## src/rtl/sram_lsu_pkg.sv

```systemverilog
// Shared definitions for the data-SRAM load/store unit: size encodings, FSM states,
// and the byte-lane mask helper.
package lsu_pkg;

    localparam logic [1:0] SZ_BYTE = 2'd0;
    localparam logic [1:0] SZ_HALF = 2'd1;
    localparam logic [1:0] SZ_WORD = 2'd2;

    typedef enum logic [1:0] {
        ST_IDLE,
        ST_ISSUE,
        ST_WAIT,
        ST_RESP
    } lsu_state_t;

    // Store data is right-justified, so lanes always fill from lane 0 upward.
    function automatic logic [3:0] size_wmask(input logic [1:0] size);
        case (size)
            SZ_BYTE: size_wmask = 4'b0001;
            SZ_HALF: size_wmask = 4'b0011;
            SZ_WORD: size_wmask = 4'b1111;
            default: size_wmask = 4'b0000;
        endcase
    endfunction

endpackage

```

## src/rtl/sram_lsu_if.sv

```systemverilog
// Core request/response channel plus data-SRAM port of the load/store unit.
interface sram_lsu_if #(
    parameter int ADDR_WIDTH = 13
);
    logic                  req_valid;
    logic                  req_ready;
    logic                  req_we;
    logic [1:0]            req_size;
    logic                  req_unsigned;
    logic [31:0]           req_addr;
    logic [31:0]           req_wdata;
    logic                  resp_valid;
    logic                  resp_err;
    logic [31:0]           resp_rdata;
    logic                  sram_csb;
    logic                  sram_web;
    logic [3:0]            sram_wmask;
    logic [ADDR_WIDTH-1:0] sram_addr;
    logic [31:0]           sram_din;
    logic [31:0]           sram_dout;

    modport master (
        output req_valid, req_we, req_size, req_unsigned, req_addr, req_wdata, sram_dout,
        input  req_ready, resp_valid, resp_err, resp_rdata,
        input  sram_csb, sram_web, sram_wmask, sram_addr, sram_din
    );

    modport slave (
        input  req_valid, req_we, req_size, req_unsigned, req_addr, req_wdata, sram_dout,
        output req_ready, resp_valid, resp_err, resp_rdata,
        output sram_csb, sram_web, sram_wmask, sram_addr, sram_din
    );
endinterface

```

## src/rtl/sram_lsu_load_ext.sv

```systemverilog
// Byte/half/word sign or zero extension of right-justified load data.
module lsu_load_ext
    import lsu_pkg::*;
(
    input  logic [1:0]  size_i,
    input  logic        unsigned_i,
    input  logic [31:0] data_i,
    output logic [31:0] data_o
);
    always_comb begin
        case (size_i)
            SZ_BYTE: data_o = {{24{~unsigned_i & data_i[7]}}, data_i[7:0]};
            SZ_HALF: data_o = {{16{~unsigned_i & data_i[15]}}, data_i[15:0]};
            default: data_o = data_i;
        endcase
    end
endmodule

```

## src/rtl/sram_lsu.sv

```systemverilog
// Single-outstanding load/store initiator for the single-port data SRAM.
// Every output is registered; web/csb can only be high during ISSUE.
//
// state | meaning
// IDLE  | ready for a request
// ISSUE | one-cycle SRAM access (store write or load read select)
// WAIT  | counting out SRAM read latency
// RESP  | one-cycle response pulse
module sram_lsu
    import lsu_pkg::*;
#(
    parameter int ADDR_WIDTH = 13,
    parameter int DATA_WIDTH = 32,
    parameter int RD_LATENCY = 2
) (
    input  logic      clk,
    input  logic      rst_n,
    sram_lsu_if.slave bus
);
    localparam int CNT_W = (RD_LATENCY > 1) ? $clog2(RD_LATENCY) : 1;
    localparam logic [CNT_W-1:0] CNT_LOAD = CNT_W'(RD_LATENCY - 1);

    lsu_state_t            state_q, state_d;
    logic [CNT_W-1:0]      cnt_q, cnt_d;
    logic                  we_q, we_d, uns_q, uns_d, err_q, err_d;
    logic [1:0]            size_q, size_d;
    logic [ADDR_WIDTH-1:0] addr_q, addr_d;
    logic [DATA_WIDTH-1:0] wdata_q, wdata_d;

    logic                  ready_q, ready_d, resp_valid_q, resp_valid_d, resp_err_q, resp_err_d;
    logic [DATA_WIDTH-1:0] resp_rdata_q, resp_rdata_d, din_q, din_d;
    logic                  csb_q, csb_d, web_q, web_d;
    logic [3:0]            wmask_q, wmask_d, lane_m;
    logic [ADDR_WIDTH-1:0] sram_addr_q, sram_addr_d;

    logic                  accept, acc_err;
    logic [DATA_WIDTH-1:0] ext_data;

    lsu_load_ext u_ext (
        .size_i    (size_q),
        .unsigned_i(uns_q),
        .data_i    (bus.sram_dout),
        .data_o    (ext_data)
    );

    assign accept  = (state_q == ST_IDLE) && bus.req_valid;
    assign acc_err = (bus.req_size == 2'd3)
                   | ((bus.req_size == SZ_HALF) & bus.req_addr[0])
                   | ((bus.req_size == SZ_WORD) & (|bus.req_addr[1:0]))
                   | (|bus.req_addr[31:ADDR_WIDTH]);

    always_ff @(posedge clk or negedge rst_n) begin
        if (!rst_n) begin
            state_q      <= ST_IDLE;
            cnt_q        <= '0;
            we_q         <= 1'b0;
            uns_q        <= 1'b0;
            err_q        <= 1'b0;
            size_q       <= SZ_BYTE;
            addr_q       <= '0;
            wdata_q      <= '0;
            ready_q      <= 1'b1;
            resp_valid_q <= 1'b0;
            resp_err_q   <= 1'b0;
            resp_rdata_q <= '0;
            csb_q        <= 1'b0;
            web_q        <= 1'b0;
            wmask_q      <= '0;
            sram_addr_q  <= '0;
            din_q        <= '0;
        end else begin
            state_q      <= state_d;
            cnt_q        <= cnt_d;
            we_q         <= we_d;
            uns_q        <= uns_d;
            err_q        <= err_d;
            size_q       <= size_d;
            addr_q       <= addr_d;
            wdata_q      <= wdata_d;
            ready_q      <= ready_d;
            resp_valid_q <= resp_valid_d;
            resp_err_q   <= resp_err_d;
            resp_rdata_q <= resp_rdata_d;
            csb_q        <= csb_d;
            web_q        <= web_d;
            wmask_q      <= wmask_d;
            sram_addr_q  <= sram_addr_d;
            din_q        <= din_d;
        end
    end

    always_comb begin
        state_d = state_q;
        cnt_d   = cnt_q;
        we_d    = we_q;
        uns_d   = uns_q;
        err_d   = err_q;
        size_d  = size_q;
        addr_d  = addr_q;
        wdata_d = wdata_q;
        case (state_q)
            ST_IDLE: begin
                if (accept) begin
                    we_d    = bus.req_we;
                    uns_d   = bus.req_unsigned;
                    err_d   = acc_err;
                    size_d  = bus.req_size;
                    addr_d  = bus.req_addr[ADDR_WIDTH-1:0];
                    wdata_d = bus.req_wdata;
                    state_d = acc_err ? ST_RESP : ST_ISSUE;
                end
            end
            ST_ISSUE: begin
                if (we_q) begin
                    state_d = ST_RESP;
                end else begin
                    state_d = ST_WAIT;
                    cnt_d   = CNT_LOAD;
                end
            end
            ST_WAIT: begin
                if (cnt_q == '0) state_d = ST_RESP;
                else             cnt_d   = cnt_q - 1'b1;
            end
            default: state_d = ST_IDLE;
        endcase
    end

    // Outputs are precomputed from the next state so they land registered in that state.
    always_comb begin
        lane_m       = size_wmask(size_d);
        ready_d      = (state_d == ST_IDLE);
        csb_d        = (state_d == ST_ISSUE) && !we_d;
        web_d        = (state_d == ST_ISSUE) && we_d;
        wmask_d      = web_d ? lane_m : 4'b0000;
        sram_addr_d  = (state_d == ST_ISSUE) ? addr_d : '0;
        din_d        = web_d ? (wdata_d & {{8{lane_m[3]}}, {8{lane_m[2]}}, {8{lane_m[1]}}, {8{lane_m[0]}}})
                             : '0;
        resp_valid_d = (state_d == ST_RESP);
        resp_err_d   = resp_valid_d && err_d;
        resp_rdata_d = ((state_q == ST_WAIT) && (state_d == ST_RESP)) ? ext_data : '0;
    end

    assign bus.req_ready  = ready_q;
    assign bus.resp_valid = resp_valid_q;
    assign bus.resp_err   = resp_err_q;
    assign bus.resp_rdata = resp_rdata_q;
    assign bus.sram_csb   = csb_q;
    assign bus.sram_web   = web_q;
    assign bus.sram_wmask = wmask_q;
    assign bus.sram_addr  = sram_addr_q;
    assign bus.sram_din   = din_q;

endmodule

```

## src/flat_wrapper.sv

```systemverilog
// flat-port wrapper written by rule: the top's interface ports become plain ports
module sram_lsu_flat import lsu_pkg::*;
#(
    parameter int ADDR_WIDTH = 13,
    parameter int DATA_WIDTH = 32,
    parameter int RD_LATENCY = 2
)
  (clk, rst_n, bus_req_valid, bus_req_we, bus_req_size, bus_req_unsigned, bus_req_addr, bus_req_wdata, bus_sram_dout, bus_req_ready, bus_resp_valid, bus_resp_err, bus_resp_rdata, bus_sram_csb, bus_sram_web, bus_sram_wmask, bus_sram_addr, bus_sram_din);
  sram_lsu_if #(.ADDR_WIDTH(ADDR_WIDTH)) bus_i ();
  input  logic clk;
  input  logic rst_n;
  input wire logic [$bits(bus_i.req_valid)-1:0] bus_req_valid;
  input wire logic [$bits(bus_i.req_we)-1:0] bus_req_we;
  input wire logic [$bits(bus_i.req_size)-1:0] bus_req_size;
  input wire logic [$bits(bus_i.req_unsigned)-1:0] bus_req_unsigned;
  input wire logic [$bits(bus_i.req_addr)-1:0] bus_req_addr;
  input wire logic [$bits(bus_i.req_wdata)-1:0] bus_req_wdata;
  input wire logic [$bits(bus_i.sram_dout)-1:0] bus_sram_dout;
  output wire logic [$bits(bus_i.req_ready)-1:0] bus_req_ready;
  output wire logic [$bits(bus_i.resp_valid)-1:0] bus_resp_valid;
  output wire logic [$bits(bus_i.resp_err)-1:0] bus_resp_err;
  output wire logic [$bits(bus_i.resp_rdata)-1:0] bus_resp_rdata;
  output wire logic [$bits(bus_i.sram_csb)-1:0] bus_sram_csb;
  output wire logic [$bits(bus_i.sram_web)-1:0] bus_sram_web;
  output wire logic [$bits(bus_i.sram_wmask)-1:0] bus_sram_wmask;
  output wire logic [$bits(bus_i.sram_addr)-1:0] bus_sram_addr;
  output wire logic [$bits(bus_i.sram_din)-1:0] bus_sram_din;
  assign bus_i.req_valid = bus_req_valid;
  assign bus_i.req_we = bus_req_we;
  assign bus_i.req_size = bus_req_size;
  assign bus_i.req_unsigned = bus_req_unsigned;
  assign bus_i.req_addr = bus_req_addr;
  assign bus_i.req_wdata = bus_req_wdata;
  assign bus_i.sram_dout = bus_sram_dout;
  assign bus_req_ready = bus_i.req_ready;
  assign bus_resp_valid = bus_i.resp_valid;
  assign bus_resp_err = bus_i.resp_err;
  assign bus_resp_rdata = bus_i.resp_rdata;
  assign bus_sram_csb = bus_i.sram_csb;
  assign bus_sram_web = bus_i.sram_web;
  assign bus_sram_wmask = bus_i.sram_wmask;
  assign bus_sram_addr = bus_i.sram_addr;
  assign bus_sram_din = bus_i.sram_din;
  sram_lsu #(.ADDR_WIDTH(ADDR_WIDTH), .DATA_WIDTH(DATA_WIDTH), .RD_LATENCY(RD_LATENCY)) u_core (.clk(clk), .rst_n(rst_n), .bus(bus_i));
endmodule
```

## config.mk

```make
export PLATFORM = ihp-sg13g2
export DESIGN_NAME = sram_lsu_flat
export DESIGN_NICKNAME = d
export VERILOG_FILES = /design/src/rtl/sram_lsu_pkg.sv /design/src/rtl/sram_lsu_if.sv /design/src/rtl/sram_lsu_load_ext.sv /design/src/rtl/sram_lsu.sv /design/src/flat_wrapper.sv
export SDC_FILE = /design/constraint.sdc
export NUM_CORES = 1
export LEC_CHECK = 0
export BUFFER_PORTS_ARGS = -buffer_cell sg13g2_buf_2
export CELL_PAD_IN_SITES_DETAIL_PLACEMENT = 0
export CELL_PAD_IN_SITES_GLOBAL_PLACEMENT = 1
export CORE_ASPECT_RATIO = 0.6
export CORE_MARGIN = 20
export CORE_UTILIZATION = 42
export CTS_BUF_LIST = sg13g2_buf_8 sg13g2_buf_16
export CTS_CLUSTER_SIZE = 7
export DETAILED_ROUTE_END_ITERATION = 10
export HOLD_SLACK_MARGIN = 0.03
export PLACE_DENSITY_LB_ADDON = 0.1
export SYNTH_ARGS = -nofsm -noshare
export SYNTH_HDL_FRONTEND = slang
export SYNTH_SLANG_ARGS = --single-unit
```

## constraint.sdc

```tcl
create_clock -name clk -period 2 [get_ports clk]
set_clock_uncertainty 0.1 [all_clocks]
set_input_delay 0.2 -clock clk [delete_from_list [all_inputs] [get_ports clk]]
set_output_delay 0.2 -clock clk [all_outputs]
set_load 0.02 [all_outputs]
```

## ihp-sg13g2_excerpts/config.mk

```make
# Excerpt of ihp-sg13g2/config.mk
# A value set with ?= is a default, which the design's own settings replace.
export DONT_USE_CELLS += \
sg13g2_lgcp_1 \
sg13g2_sighold \
sg13g2_slgcp_1 \
sg13g2_dfrbp_2
export IO_PLACER_V ?= Metal2
export IO_PLACER_H ?= Metal3
export CORE_MARGIN ?= 17.5
export PLACE_DENSITY ?= 0.65
export MIN_ROUTING_LAYER    ?= Metal2
export MAX_ROUTING_LAYER    ?= Metal5
```

## ihp-sg13g2_excerpts/tech.lef

```lef
# Excerpt of ihp-sg13g2/lef/sg13g2_tech.lef
LAYER Metal1
  TYPE ROUTING ;
  DIRECTION HORIZONTAL ;
  PITCH 0.42 ;
  WIDTH 0.16 ;
END Metal1
LAYER Metal2
  TYPE ROUTING ;
  DIRECTION VERTICAL ;
  PITCH 0.48 ;
  WIDTH 0.20 ;
END Metal2
LAYER Metal3
  TYPE ROUTING ;
  DIRECTION HORIZONTAL ;
  PITCH 0.42 ;
  WIDTH 0.20 ;
END Metal3
LAYER Metal4
  TYPE ROUTING ;
  DIRECTION VERTICAL ;
  PITCH 0.48 ;
  WIDTH 0.20 ;
END Metal4
LAYER Metal5
  TYPE ROUTING ;
  DIRECTION HORIZONTAL ;
  PITCH 0.42 ;
  WIDTH 0.20 ;
END Metal5
# Excerpt of ihp-sg13g2/lef/sg13g2_stdcell.lef
SITE CoreSite
  CLASS CORE ;
  SIZE 0.48 BY 3.78 ;
END CoreSite
```

## ihp-sg13g2_excerpts/setRC.tcl

```tcl
# Excerpt of ihp-sg13g2/setRC.tcl
# Resistance in kohm and capacitance in pF, per um of wire. Final timing uses extracted values instead.
set_layer_rc -layer Metal2 -resistance 2.53519E-03 -capacitance 1.69121E-04
set_layer_rc -layer Metal3 -resistance 1.54329E-03 -capacitance 1.82832E-04
set_layer_rc -layer Metal4 -resistance 6.31424E-04 -capacitance 1.66454E-04
set_layer_rc -layer Metal5 -resistance 6.84051E-04 -capacitance 8.57431E-05
set_wire_rc -signal -resistance 2.07259E-03 -capacitance 1.73072E-04
set_wire_rc -clock -resistance 2.48603E-03 -capacitance 1.44812E-04
```

## ihp-sg13g2_excerpts/cells.lib

```liberty
/* Excerpt of the cell library that the flow read, with its values unchanged. It holds, for a
   selection of cell families, the type with the most instances after synthesis of run 1. Some cells
   of the worst setup path after synthesis of run 1 are included. Delay tables are given for some
   arcs of that path, cut to the rows and columns near its slews and loads. Further tables are
   examples, with their first few index points only. Everything else is left out. */
/* ihp-sg13g2/lib/sg13g2_stdcell_typ_1p20V_25C.lib */
library (sg13g2_stdcell_typ_1p20V_25C) {
  delay_model : table_lookup;
  capacitive_load_unit (1,pf);
  leakage_power_unit : "1pW";
  time_unit : "1ns";
  voltage_unit : "1V";
  nom_temperature : 25;
  nom_voltage : 1.2;
  operating_conditions (sg13g2_stdcell_typ_1p20V_25C) {
    process : 1;
    temperature : 25;
    voltage : 1.2;
  }
  power_lut_template (POWER_7x7ds1) {
    variable_1 : input_transition_time;
    variable_2 : total_output_net_capacitance;
  }
  lu_table_template (TIMING_DELAY_7x7ds1) {
    variable_1 : input_net_transition;
    variable_2 : total_output_net_capacitance;
  }
  power_lut_template (passive_POWER_7x1ds1) {
    variable_1 : input_transition_time;
  }
  cell (sg13g2_a21oi_1) {
    area : 9.072;
    cell_leakage_power : 114.477;
    pin (Y) {
      direction : "output";
      function : "!((A1*A2)+B1)";
    }
    pin (A1) {
      direction : "input";
      capacitance : 0.00301392;
    }
    pin (A2) {
      direction : "input";
      capacitance : 0.00304949;
    }
    pin (B1) {
      direction : "input";
      capacitance : 0.00287829;
    }
  }
  cell (sg13g2_and2_1) {
    area : 9.072;
    pin (X) {
      direction : "output";
      function : "(A*B)";
      timing () {
        related_pin : "B";
        timing_sense : positive_unate;
        timing_type : combinational;
        cell_rise (TIMING_DELAY_7x7ds1) {
          index_1 ("0.0186, 0.0966, 0.174");
          index_2 ("0.001, 0.0234");
          values ( \
            "0.0708644, 0.139707", \
            "0.101782, 0.171414", \
            "0.12286, 0.19369" \
          );
        }
      }
    }
    pin (A) {
      direction : "input";
      capacitance : 0.00254256;
    }
    pin (B) {
      direction : "input";
      capacitance : 0.00253612;
    }
  }
  cell (sg13g2_buf_8) {
    area : 23.5872;
    pin (X) {
      direction : "output";
      function : "A";
      timing () {
        related_pin : "A";
        timing_sense : positive_unate;
        timing_type : combinational;
        cell_rise (TIMING_DELAY_7x7ds1) {
          index_1 ("0.0966, 0.174, 0.3294");
          index_2 ("0.001, 0.1872, 0.312");
          values ( \
            "0.0936785, 0.167695, 0.211413", \
            "0.118276, 0.194256, 0.23788", \
            "0.153844, 0.234287, 0.277558" \
          );
        }
      }
    }
    pin (A) {
      direction : "input";
      capacitance : 0.00856578;
    }
  }
  cell (sg13g2_dfrbpq_1) {
    area : 48.9888;
    cell_leakage_power : 510.516;
    pin (Q) {
      direction : "output";
      function : "IQ";
    }
    pin (CLK) {
      direction : "input";
      capacitance : 0.00276968;
      internal_power () {
        rise_power (passive_POWER_7x1ds1) {
          index_1 ("0.0186, 0.0966");
          values ( \
            "0.0110468, 0.0106605" \
          );
        }
      }
    }
    pin (D) {
      direction : "input";
      capacitance : 0.00141962;
    }
    pin (RESET_B) {
      direction : "input";
      capacitance : 0.00508666;
    }
    ff (IQ,IQN) {
      clear : "RESET_B'";
      clocked_on : "CLK";
      next_state : "D";
    }
  }
  cell (sg13g2_mux2_1) {
    area : 18.144;
    cell_leakage_power : 246.339;
    pin (X) {
      direction : "output";
      function : "(!S*A0)+(S*A1)";
      internal_power () {
        related_pin : "S";
        rise_power (POWER_7x7ds1) {
          index_1 ("0.0186, 0.0966, 0.174");
          index_2 ("0.001, 0.0234, 0.039");
          values ( \
            "0.00907677, 0.00945737, 0.00948487", \
            "0.00898543, 0.00934673, 0.00940513", \
            "0.00895423, 0.00924473, 0.00930633" \
          );
        }
      }
    }
    pin (A0) {
      direction : "input";
      capacitance : 0.00278055;
    }
    pin (A1) {
      direction : "input";
      capacitance : 0.00288461;
    }
    pin (S) {
      direction : "input";
      capacitance : 0.00505031;
    }
  }
  cell (sg13g2_nand4_1) {
    area : 10.8864;
    pin (Y) {
      direction : "output";
      function : "!(A*B*C*D)";
      timing () {
        related_pin : "D";
        timing_sense : negative_unate;
        timing_type : combinational;
        cell_fall (TIMING_DELAY_7x7ds1) {
          index_1 ("0.0186, 0.0966, 0.174");
          index_2 ("0.001, 0.0234");
          values ( \
            "0.0829563, 0.26089", \
            "0.108794, 0.289985", \
            "0.1265, 0.313436" \
          );
        }
      }
    }
    pin (A) {
      direction : "input";
      capacitance : 0.00287103;
    }
    pin (B) {
      direction : "input";
      capacitance : 0.00301034;
    }
    pin (C) {
      direction : "input";
      capacitance : 0.00302907;
    }
    pin (D) {
      direction : "input";
      capacitance : 0.00299934;
    }
  }
  cell (sg13g2_nor3_2) {
    area : 16.3296;
    pin (Y) {
      direction : "output";
      function : "!(A+B+C)";
      timing () {
        related_pin : "A";
        timing_sense : negative_unate;
        timing_type : combinational;
        cell_rise (TIMING_DELAY_7x7ds1) {
          index_1 ("0.174, 0.3294");
          index_2 ("0.001, 0.0468, 0.078");
          values ( \
            "0.109775, 0.323608, 0.461461", \
            "0.128533, 0.362803, 0.502901" \
          );
        }
      }
    }
    pin (A) {
      direction : "input";
      capacitance : 0.00575969;
    }
    pin (B) {
      direction : "input";
      capacitance : 0.0057518;
    }
    pin (C) {
      direction : "input";
      capacitance : 0.00557185;
    }
  }
  cell (sg13g2_nor4_2) {
    area : 21.7728;
    pin (Y) {
      direction : "output";
      function : "!(A+B+C+D)";
      timing () {
        related_pin : "A";
        timing_sense : negative_unate;
        timing_type : combinational;
        cell_rise (TIMING_DELAY_7x7ds1) {
          index_1 ("0.0186, 0.0966");
          index_2 ("0.001, 0.0468");
          values ( \
            "0.111204, 0.386114", \
            "0.13666, 0.41212" \
          );
        }
      }
    }
    pin (A) {
      direction : "input";
      capacitance : 0.00575888;
    }
    pin (B) {
      direction : "input";
      capacitance : 0.00571716;
    }
    pin (C) {
      direction : "input";
      capacitance : 0.00567206;
    }
    pin (D) {
      direction : "input";
      capacitance : 0.00553397;
    }
  }
}
```

Use of the excerpt's cells after synthesis of run 1

Instances and area:

| library cell                  | count | area of all instances (um^2) |
|---|---|---|
| dfrbpq_1                      | 116   | 5682.7 |
| a21oi_1                       | 29    | 263.1 |
| mux2_1                        | 27    | 489.9 |
| and2_1                        | 25    | 226.8 |
| nor4_2                        | 4     | 87.1 |
| buf_8                         | 2     | 47.2 |
| nand4_1                       | 2     | 21.8 |
| nor3_2                        | 1     | 16.3 |
| types not in the excerpt (18) | 129   | 1197.5 |
| all cells                     | 335   | 8032.3 |

Worst setup path after synthesis of run 1, arc by arc

Ideal clock, no wire load.

Path type: input -> register
Input arrival: 0.2000 ns

Arc by arc:

| library cell | timing arc | edge in and out | input slew (ns) | output load (pF) | arc delay (ns) | arrival at the output (ns) |
|---|---|---|---|---|---|---|
| nor4_2       | A->Y       | fall->rise      | 0.0000          | 0.0031           | 0.1179         | 0.3179 |
| nand4_1      | D->Y       | rise->fall      | 0.0886          | 0.0207           | 0.2652         | 0.5831 |
| nor3_2       | A->Y       | fall->rise      | 0.2575          | 0.0268           | 0.2467         | 0.8298 |
| buf_8        | A->X       | rise->rise      | 0.2135          | 0.0247           | 0.1371         | 0.9669 |
| and2_1       | B->X       | rise->rise      | 0.0348          | 0.0014           | 0.0786         | 1.0454 |

Arrival: 1.0454 ns
Data required time: 1.7841 ns
Slack: 0.7386 ns

==> results.md, run 1 <==
- Critical R2R Capture: u_core.bus.sram_addr[10]
- Slowest Stage Delay on Critical Path: ~380 ps
- Most common cell after layout, fill and taps aside: sg13g2_buf_2
- Crit path depth: 7
- Drt pass-1 iters: 4
- Wire length of the first global-routing pass: about 30 mm
- Grt total ovfl: 0
- Worst reg-to-reg setup slack: between 500 and 600 ps
- Maximum clock rate: roughly 660 MHz
- Total design power: roughly 8500 uW
- Category of the worst setup path capture point: flip-flop
- Status: finished, violations left
- Worst Setup Path Type: in2reg
- # nets final: 778
- Height of the die: between 100 and 150 microns
- Register clock-pin slew on the reported worst setup and hold paths: about 20 ps
- Final std cell area, no fill: 0.0128 sq mm
- Antenna fix cells: 0
- Worst slack, placed: 447 ps
- Total routing resource utilization after global routing: ~8.4%
- Synthesized-area fraction occupied by and/or/nand/nor cells: approximately 14%
- Pins over their fanout limit: 1
- Drt drc: 0
- Compound-Gate Fraction of Synth Area: 5.42%
- Cells after synthesis: around 340
- Largest cells by area after synthesis: sg13g2_dfrbpq_1 (71%), sg13g2_mux2_1 (6.1%), sg13g2_and3_1 (3.5%)
- Post-cts repair resize count: 0
- Worst reg-to-reg path cell count: 6
- Post-CTS Setup Repair Bufs: 0
- Violated checks: max-fanout violations
- Starting Density: between 40 and 50%
- Maximum vdd drop: between 0.007 and 0.008 V
- Fraction of the yosys area taken by sequential cells: between 70 and 80%
- YS warnings: 1
- TritonCTS Buffers: a little under 50
- Largest net degree at the start of global routing: 17
- Fraction of synthesized area in multiplexers: 6.10%
- Number of global-route vias before repair: approximately 4000
- Share of the clock period used by the worst path after layout: between 70 and 80%
- Bufs on Longest Clock Path: 3
- Number of input and output port buffers inserted: 188
- Family with the most delay on the worst path: simple AND/OR/NAND/NOR gates
- Total length of routed wires: around 20 mm
- Most used cells in the layout excluding fill and tap cells: sg13g2_buf_2 (192), sg13g2_dfrbpq_1 (116), sg13g2_dlygate4sd3_1 (83)
- Detailed-routed wire length on Metal3: 9.41 mm
- Core Rows: 27
- Required time of the worst setup path: between 2000 and 2500 ps
- Number of antenna violations at the first check in global routing: 0
- Post-route setup TNS: 0 ps
- Detailed Route Iter0 Violations: 138
- # IOs: ~190
- Startpoint type of the worst setup path: primary input
- Routed len/inst: between 20 and 30 microns
- Per-instance average area after synthesis: about 24 sq um
- Largest fanout of any net on the critical path: 8
- HPWL after DPL: about 14 mm
- Placed instance area: a little under 0.01 sq mm
- Number of max-cap violations: 0
- CTS tree: built
- Leakage component of the power: ~0.47 uW
- CORE AREA: between 0.015 and 0.02 sq mm
- Metal2 wire length: approximately 11 mm
- Largest family of logic cells by synthesized area: simple AND/OR/NAND/NOR gates
- Area Overhead vs Synth: 58.8%
- Number of instances on the worst hold path: 5
- Mapped Nets: roughly 440
- Endpoints failing hold: 0
- Slew at the pin closest to its max-slew limit: 369 ps
- Top cell type's share of synthesized area: between 70% and 80%
- CTS root buf: sg13g2_buf_8
- Endpoints failing setup: 0
- Via/cell ratio: 5.25
- Critical-path cell list: dlygate4sd3_1 > buf_2 > o21ai_1 > nand3_1 > nor3_2 > buf_1 > and2_1
- Total of hold buffers inserted after clock tree synthesis: 83
- Tapcell Cnt: 0
- Remaining max-slew budget at the tightest pin: a little under nine tenths
- Count of antenna-violating nets left after detailed routing: 0
- Routability cong.: between 0.5 and 0.6
- Wire length on Metal4: approximately 76 microns
- RSZ-0062 raised after global routing: false
- Total Die Area: 0.0322 sq mm
- Clk Latency, worst-skew pair: around 370 ps
- Worst setup margin: 495 ps
- Library cell with the largest summed area after synthesis: sg13g2_dfrbpq_1
- Clock sink total: approximately 120
- Start of the worst register-to-register path: u_core.state_q[0]
- Worst hold margin: ~150 ps
- Number of distinct library cells after synthesis: 26
- Time the worst path needs with I/O delays and setup: between 1500 and 2000 ps
- Worst setup startpoint: bus_req_size[1]
- Fraction of final layout cells sized beyond drive strength 1: a little over a third
- End of the critical path: u_core.bus.sram_din[28]
- Power density of the placed cells: ~670 mW/mm^2
- Fin. max-slew vios: 0
- Worst path slowest cell: sg13g2_nor3_2
- Vias after detailed routing: 3595
- Width of the die: 219 microns
- Arrival time at the worst endpoint: about 1700 ps
- XOR/XNOR Fraction of Synth Area: less than 1%
- Number of register bits inferred by synthesis: 116
- Number of H-tree levels: 5
- Syn Std Cell Area: roughly 0.008 sq mm
- Crit path buffers/inverters: 3
- Worst min path class: in2reg
## routing by layer
layer   vias up  global-route usage, %  share of wire, %
Metal1     1919                      -                 -
Metal2     1661                   20.0                53
Metal3       15                   14.2                47
Metal4        0                      0              0.38
Metal5        -                      0                 0
## cell usage after synthesis (all sizes together)
master,n
a21oi,29
and2,25
and3,22
buf,28
dfrbpq,116
inv,6
mux2,27
nand2,26
nand2b,2
nand3,1
nand4,2
nor2,6
nor2b,2
nor3,13
nor4,4
o21ai,19
or2,4
or3,1
or4,1
xnor2,1
## tightest hold or removal path, delay by kind of cell
family | cells | cell delay, ps
simple gates | 4 | 320
buf+inv | 1 | 50
## cells by family after synthesis
kind of cell    after synthesis
xor+xnor                      1
mux                          27
buf+inv                      34
compound gates               48
flops                       116
simple gates                109
## layout make-up
type	count	area [sq um]
Timing Repair Buffer	317	3440
Fill cell	778	5420
Clock inverter	12	65.3
Clock buffer	49	1500
Inverter	6	32.7
Multi-Input combinational cell	185	2030
Sequential cell	116	5680
## power by group
group	switching, uW	internal [uW]
Combinational	670	588
Clock	930	2380
Sequential	115	3860
Total	1720	6830
## worst min-delay path by stage
stage                     start                      end  slack, ps
6_report       bus_req_addr[21]      u_core.bus.sram_csb        150
5_1_grt        bus_req_addr[27]  u_core.bus.sram_din[26]        150
4_1_cts        bus_req_addr[27]  u_core.bus.sram_din[26]        140
3_5_place_dp       u_core.err_q      u_core.bus.resp_err        200
3_3_place_gp       u_core.cnt_q             u_core.cnt_q        190
2_1_floorplan        bus_req_we      u_core.bus.sram_csb        160
## state kept, by name, indices dropped and copies added, names as in the netlist
name,cells
u_core.bus.resp_valid,1
u_core.bus.resp_rdata,32
u_core.bus.sram_din,32
u_core.bus.req_ready,1
u_core.bus.resp_err,1
u_core.state_q,2
u_core.err_q,1
u_core.bus.sram_addr,13
u_core.size_q,2
u_core.uns_q,1
u_core.wdata_q,24
u_core.cnt_q,1
u_core.bus.sram_csb,1
u_core.bus.sram_wmask,3
u_core.we_q,1
## stage by stage
stage,util (%),std cells
2_1_floorplan,-,335
3_3_place_gp,54.1,541
3_5_place_dp,54.1,541
4_1_cts,70.2,685
5_1_grt,70.2,685
6_report,70.2,685
(Power assumes the default switching activity.)
==> inputs of run 2 (changes only) <==
--- a/config.mk
+++ b/config.mk
@@ -5,12 +5,13 @@
 export SDC_FILE = /design/constraint.sdc
 export NUM_CORES = 1
 export LEC_CHECK = 0
+export ABC_AREA = 1
 export BUFFER_PORTS_ARGS = -buffer_cell sg13g2_buf_2
 export CELL_PAD_IN_SITES_DETAIL_PLACEMENT = 0
 export CELL_PAD_IN_SITES_GLOBAL_PLACEMENT = 1
 export CORE_ASPECT_RATIO = 0.6
 export CORE_MARGIN = 20
-export CORE_UTILIZATION = 42
+export CORE_UTILIZATION = 40
 export CTS_BUF_LIST = sg13g2_buf_8 sg13g2_buf_16
 export CTS_CLUSTER_SIZE = 7
 export DETAILED_ROUTE_END_ITERATION = 10
==> constraint.sdc (replaced) <==
create_clock -name clk -period 1.5 [get_ports clk]
set_clock_uncertainty 0.1 [all_clocks]
set_input_delay 0.15 -clock clk [delete_from_list [all_inputs] [get_ports clk]]
set_output_delay 0.15 -clock clk [all_outputs]
set_load 0.02 [all_outputs]
==> results.md, run 2 <==
- Critical-path cell list: inv_2 > nand3_1 > buf_1 > buf_1 > buf_1 > buf_2 > nand2b_1 > o21ai_1 > nor3_1
- Worst min path class: in2async
- Area Overhead vs Synth: 51.8%
- Total routing resource utilization after global routing: about 7.6%
- Height of the die: 159 microns
- Worst reg-to-reg path cell count: 9
- Number of global-route vias before repair: 4666
- Tapcell Cnt: 0
- Largest fanout of any net on the critical path: 8
- Number of antenna violations at the first check in global routing: 0
- Count of antenna-violating nets left after detailed routing: 0
- Drt pass-1 iters: 4
- Grt total ovfl: 0
- Fraction of the yosys area taken by sequential cells: 71.4%
- Worst Setup Path Type: reg2reg
- Most used cell along the critical path: sg13g2_buf_1
- Endpoints failing hold: 0
- YS warnings: 1
- Wire length on Metal4: 105 microns
- Slew at the pin closest to its max-slew limit: around 230 ps
- Total length of routed wires: 21.6 mm
- Startpoint type of the worst setup path: flip-flop
- Largest net degree at the start of global routing: 17
- Drt drc: 0
- Total design power: ~15000 uW
- Routability cong.: between 0.5 and 0.6
- Remaining max-slew budget at the tightest pin: roughly nine tenths
- Power density of the placed cells: between 1000 and 1500 mW/mm^2
- Detailed Route Iter0 Violations: approximately 130
- Family with the most delay on the worst path: buffers and inverters
- Fin. max-slew vios: 0
- Worst reg-to-reg setup slack: 120 ps
- Count of placed standard cells including taps: 656
- CORE AREA: ~0.022 sq mm
- Post-synth top flop: sg13g2_dfrbpq_1
- CTS tree: built
- Maximum vdd drop: 0.0278 V
- Start of the worst register-to-register path: u_core.state_q[1]
- Routed len/inst: roughly 27 microns
- Most common cell after layout, fill and taps aside: sg13g2_buf_2
- Mapped Nets: roughly 540
- Top cell type's share of synthesized area: 71.4%
- Cells after synthesis: about 430
- Vias after detailed routing: between 4000 and 5000
- Pins over their fanout limit: 1
- Critical R2R Capture: u_core.bus.sram_din[16]
- TritonCTS Buffers: slightly below 50
- Worst path slowest cell: sg13g2_dfrbpq_1
- Number of max-cap violations: 0
- Via/cell ratio: approximately 5.2
- Largest cells by area after synthesis: sg13g2_dfrbpq_1 (71%), sg13g2_mux2_1 (4.1%), sg13g2_nor2b_1 (2.9%)
- Per-instance average area after synthesis: approximately 22 sq um
- Post-CTS Setup Repair Bufs: 0
- Number of register bits inferred by synthesis: about 140
- Required time of the worst setup path: 1620 ps
- Number of distinct library cells after synthesis: 21
- Crit path buffers/inverters: 5
- Post-route setup TNS: 0 ps
- Share of the clock period used by the worst path after layout: ~92%
- HPWL after DPL: ~16 mm
- Category of the worst setup path capture point: flip-flop
- Starting Density: a little over two fifths
- Core Rows: 30
- Syn Std Cell Area: between 0.009 and 0.01 sq mm
- Maximum clock rate: just over 700 MHz
- Number of H-tree levels: 5
- Metal2 wire length: about 12 mm
- Most common cell in the netlist: sg13g2_dfrbpq_1
- Clk Latency, worst-skew pair: around 360 ps
- Wire length of the first global-routing pass: 33.0 mm
- Width of the die: 238 microns
- Register clock-pin slew on the reported worst setup and hold paths: roughly 20 ps
- Slowest Stage Delay on Critical Path: ~190 ps
- Number of input and output port buffers inserted: ~190
- Arrival time at the worst endpoint: 1510 ps
- Antenna fix cells: 0
- Count of placed standard cells in the final layout, fillers left out: around 800
- Most used cells in the layout excluding fill and tap cells: sg13g2_buf_2 (201), sg13g2_dfrbpq_1 (137), sg13g2_dlygate4sd3_1 (82)
- # IOs: 189
- Violated checks: max-fanout violations
- Leakage component of the power: 0.645 uW
- Total Die Area: between 0.03 and 0.04 sq mm
- Endpoints failing setup: 0
- Clock sink total: ~140
- Library cell with the largest summed area after synthesis: sg13g2_dfrbpq_1
- Status: finished, violations left
- # nets final: ~890
- CTS root buf: sg13g2_buf_8
- Bufs on Longest Clock Path: 3
- Top cells by count, synth: sg13g2_dfrbpq_1 (137), sg13g2_inv_1 (45), sg13g2_nor2_1 (37), sg13g2_nor2b_1 (30), sg13g2_o21ai_1 (29)
- RSZ-0062 raised after global routing: false
- Detailed-routed wire length on Metal3: just under 10 mm
- Time the worst path needs with I/O delays and setup: 1380 ps
- Fraction of final layout cells sized beyond drive strength 1: roughly 33%
- Fill count: approximately 1000
## run 2: cell type report
cell class / instances / area [sq um] / area share (%)
sequential: 137 / 6710 / 47.0
inverter: 46 / 252 / 1.77
timing repair buffer: 329 / 3540 / 24.8
multi-input combinational: 226 / 2210 / 15.5
clock inverter: 9 / 49.0 / 0.343
clock buffer: 49 / 1500 / 10.5
## run 2: worst reg2reg max path, delay by kind of cell, from the launching register on
kind	cells	stage delay, ps
buf+inv	5	580
flops	1	190
compound gates	1	70
simple gates	3	300
## run 2: worst max path at each step
stage,cells after the start,slack [ps],to,startpoint
global route,11,3,u_core.bus.sram_din[3],u_core.state_q[1]
finish,9,120,u_core.bus.sram_din[16],u_core.state_q[1]
detailed placement,9,80,u_core.bus.sram_din[16],bus_req_valid
global placement,8,130,u_core.bus.sram_din[26],bus_req_valid
floorplan,8,350,u_core.bus.sram_din[22],u_core.state_q[1]
CTS,9,70,u_core.bus.sram_din[16],u_core.state_q[0]
## run 2: metal layers
| layer | global-route usage [%] | part of all wire (%) | vias to the layer above |
|---|---|---|---|
| Metal5 | 0 | 0 | - |
| Metal4 | 0 | 0.49 | 0 |
| Metal3 | 12.2 | 44 | 12 |
| Metal2 | 19.0 | 55 | 1922 |
| Metal1 | - | - | 2212 |
## run 2: kinds of logic after synthesis
group	Yosys count	synth area share (%)
and+or+nand+nor	149	14.0
DFF	137	71.4
buffers and inverters	71	5.10
AOI/OAI and AO/OA	56	5.44
muxes	21	4.05
## run 2: stage by stage
step	utilization, %	area [sq um]	setup slack, ps	hold slack (ps)
final	63.8	14300	118	38.0
after global routing	63.8	14300	3.13	42.8
after CTS	63.8	14300	68.6	34.7
after detailed placement	50.8	11400	84.6	184
after global placement	50.8	11400	125	180
after floorplan	-	9400	354	140
## run 2: what timing repair did
action                                  CTS  global route
resized for setup                         0             3
endpoints found under the setup margin    0             7
hold buffers                             82             0
endpoints found under the hold margin   127             0
## run 2: power breakdown
part	switching [uW]	total, uW	internal, uW
combinational	1740	3090	1360
clock	1300	4470	3170
sequential	245	7020	6780
total	3280	14600	11300
==> inputs of run 3 (changes only) <==
--- a/config.mk
+++ b/config.mk
@@ -11,7 +11,7 @@
 export CELL_PAD_IN_SITES_GLOBAL_PLACEMENT = 1
 export CORE_ASPECT_RATIO = 0.6
 export CORE_MARGIN = 20
-export CORE_UTILIZATION = 40
+export CORE_UTILIZATION = 35
 export CTS_BUF_LIST = sg13g2_buf_8 sg13g2_buf_16
 export CTS_CLUSTER_SIZE = 7
 export DETAILED_ROUTE_END_ITERATION = 10
==> results.md, run 3 (synthesized netlist as in run 2, its figures left out) <==
- Post-route setup TNS: 0 ps
- Most used cells in the layout excluding fill and tap cells: sg13g2_buf_2 (200), sg13g2_dfrbpq_1 (137), sg13g2_dlygate4sd3_1 (83)
- Final std cell area, no fill: around 0.014 sq mm
- Hold path start: bus_req_valid
- Startpoint type of the worst setup path: primary input
- Largest net degree at the start of global routing: 17
- Grt total ovfl: 0
- Vias after detailed routing: around 4100
- Time the worst path needs with I/O delays and setup: ~1400 ps
- Bufs on Longest Clock Path: 3
- Total routing resource utilization after global routing: 6.73%
- Total length of routed wires: between 20 and 25 mm
- Number of H-tree levels: 5
- Clk Latency, worst-skew pair: 360 ps
- Antenna fix cells: 0
- Clock sink total: 137
- Tapcell Cnt: 0
- Maximum clock rate: around 720 MHz
- Fraction of final layout cells sized beyond drive strength 1: between 30% and 40%
- Worst hold margin: 92.2 ps
- Worst setup margin: ~120 ps
- CTS root buf: sg13g2_buf_8
- Number of input and output port buffers inserted: around 190
- Detailed Route Iter0 Violations: 145
- Endpoint of the worst hold-timing path: u_core.bus.sram_csb
- Maximum vdd drop: roughly 0.011 V
- Slew at the pin closest to its max-slew limit: approximately 280 ps
- Placed instance area: around 0.011 sq mm
- CTS tree: built
- Register clock-pin slew on the reported worst setup and hold paths: about 20 ps
- Worst reg-to-reg path cell count: 9
- Detailed-routed wire length on Metal3: 9.37 mm
- Number of instances on the worst hold path: 5
- # IOs: 189
- Pins over their fanout limit: 1
- Endpoints failing hold: 0
- Worst setup startpoint: bus_req_addr[0]
- Arrival time at the worst endpoint: around 1500 ps
- Number of max-cap violations: 0
- Drt pass-1 iters: 4
- TritonCTS Buffers: 49
- Category of the worst setup path capture point: flip-flop
- Worst Setup Path Type: in2reg
- CORE AREA: roughly 0.026 sq mm
- Routability cong.: ~0.53
- Status: finished, violations left
- Routed len/inst: around 26 microns
- Endpoints failing setup: 0
- Share of the clock period used by the worst path after layout: 92.1%
- Wire length of the first global-routing pass: roughly 33 mm
- Width of the die: approximately 250 microns
- Core Rows: 32
- Starting Density: 36.8%
- Top Metal Used: Metal4
- Required time of the worst setup path: roughly 1600 ps
- Start of the worst register-to-register path: u_core.state_q[1]
- Total Die Area: around 0.042 sq mm
- Critical R2R Capture: u_core.bus.sram_din[22]
- Violated checks: max-fanout violations
- Number of global-route vias before repair: between 4000 and 5000
- Worst min path class: in2reg
- Power density of the placed cells: between 1000 and 1500 mW/mm^2
- Worst reg-to-reg setup slack: 130 ps
- Drt drc: 0
- Area Overhead vs Synth: 53.2%
- HPWL after DPL: roughly 16 mm
- Largest fanout of any net on the critical path: 6
- Via/cell ratio: 5.07
- Fin. max-slew vios: 0
- Count of antenna-violating nets left after detailed routing: 0
- Height of the die: approximately 170 microns
- # nets final: 904
- Most common cell after layout, fill and taps aside: sg13g2_buf_2
- Wire length on Metal4: roughly 150 microns
- Worst slack, placed: 3.62 ps
- Finished Core Util: between 50 and 60%
- Remaining max-slew budget at the tightest pin: 88.7%
- Leakage component of the power: around 0.82 uW
- Number of antenna violations at the first check in global routing: 0
- Metal2 wire length: 11.8 mm
[run 3: power breakdown]
| group | internal, uW | switching, uW |
|---|---|---|
| combinational | 1450 | 1750 |
| clock | 3170 | 1280 |
| sequential | 6780 | 230 |
[run 3: critical path: stages]
cell and delay, ps:
sg13g2_dlygate4sd3_1 370, sg13g2_buf_2 90, sg13g2_o21ai_1 100, sg13g2_nand2_1 60
sg13g2_nor2_1 80, sg13g2_nand2_1 60, sg13g2_nand2_1 80, sg13g2_nand4_1 110
sg13g2_buf_2 110, sg13g2_buf_4 90, sg13g2_buf_1 120, sg13g2_nor3_1 90
[run 3: per-stage QoR]
| stage | instances | power [uW] |
|---|---|---|
| final | 808 | 14700 |
| after global routing | 808 | 15300 |
| after CTS | 803 | 14700 |
| after detailed placement | 662 | 10100 |
| after global placement | 662 | 10100 |
| after floorplan | 434 | 8840 |
[run 3: worst max path at each step]
stage | end | slack [ps] | cells after the start
final | u_core.bus.sram_din[17] | 120 | 12
after CTS | u_core.bus.sram_addr[8] | 30 | 10
after floorplan | u_core.bus.sram_din[22] | 350 | 8
after global routing | u_core.bus.sram_din[11] | -0.8 | 12
after global placement | u_core.bus.sram_addr[1] | 7 | 11
after detailed placement | u_core.bus.sram_addr[7] | 4 | 11
[run 3: repair_timing]
item / CTS / global route
hold buffers: 83 / 0
endpoints found under the setup margin: 0 / 30
setup buffers: 0 / 5
gates resized for setup: 0 / 1
hold endpoints to repair: 129 / 0
[run 3: final cells by class]
type	instances	area [sq um]
flip-flops and latches	137	6710
multi-input cells	226	2210
clock buffers	49	1500
clock inverters	9	49.0
fillers	1373	11100
repair buffers	341	3680
inverters	46	252
[run 3: per-layer routing]
metal   GRT usage, %  vias to the layer above
Metal5             0                        -
Metal4             0                        0
Metal1             -                     2241
Metal3          10.7                       34
Metal2          16.8                     1820
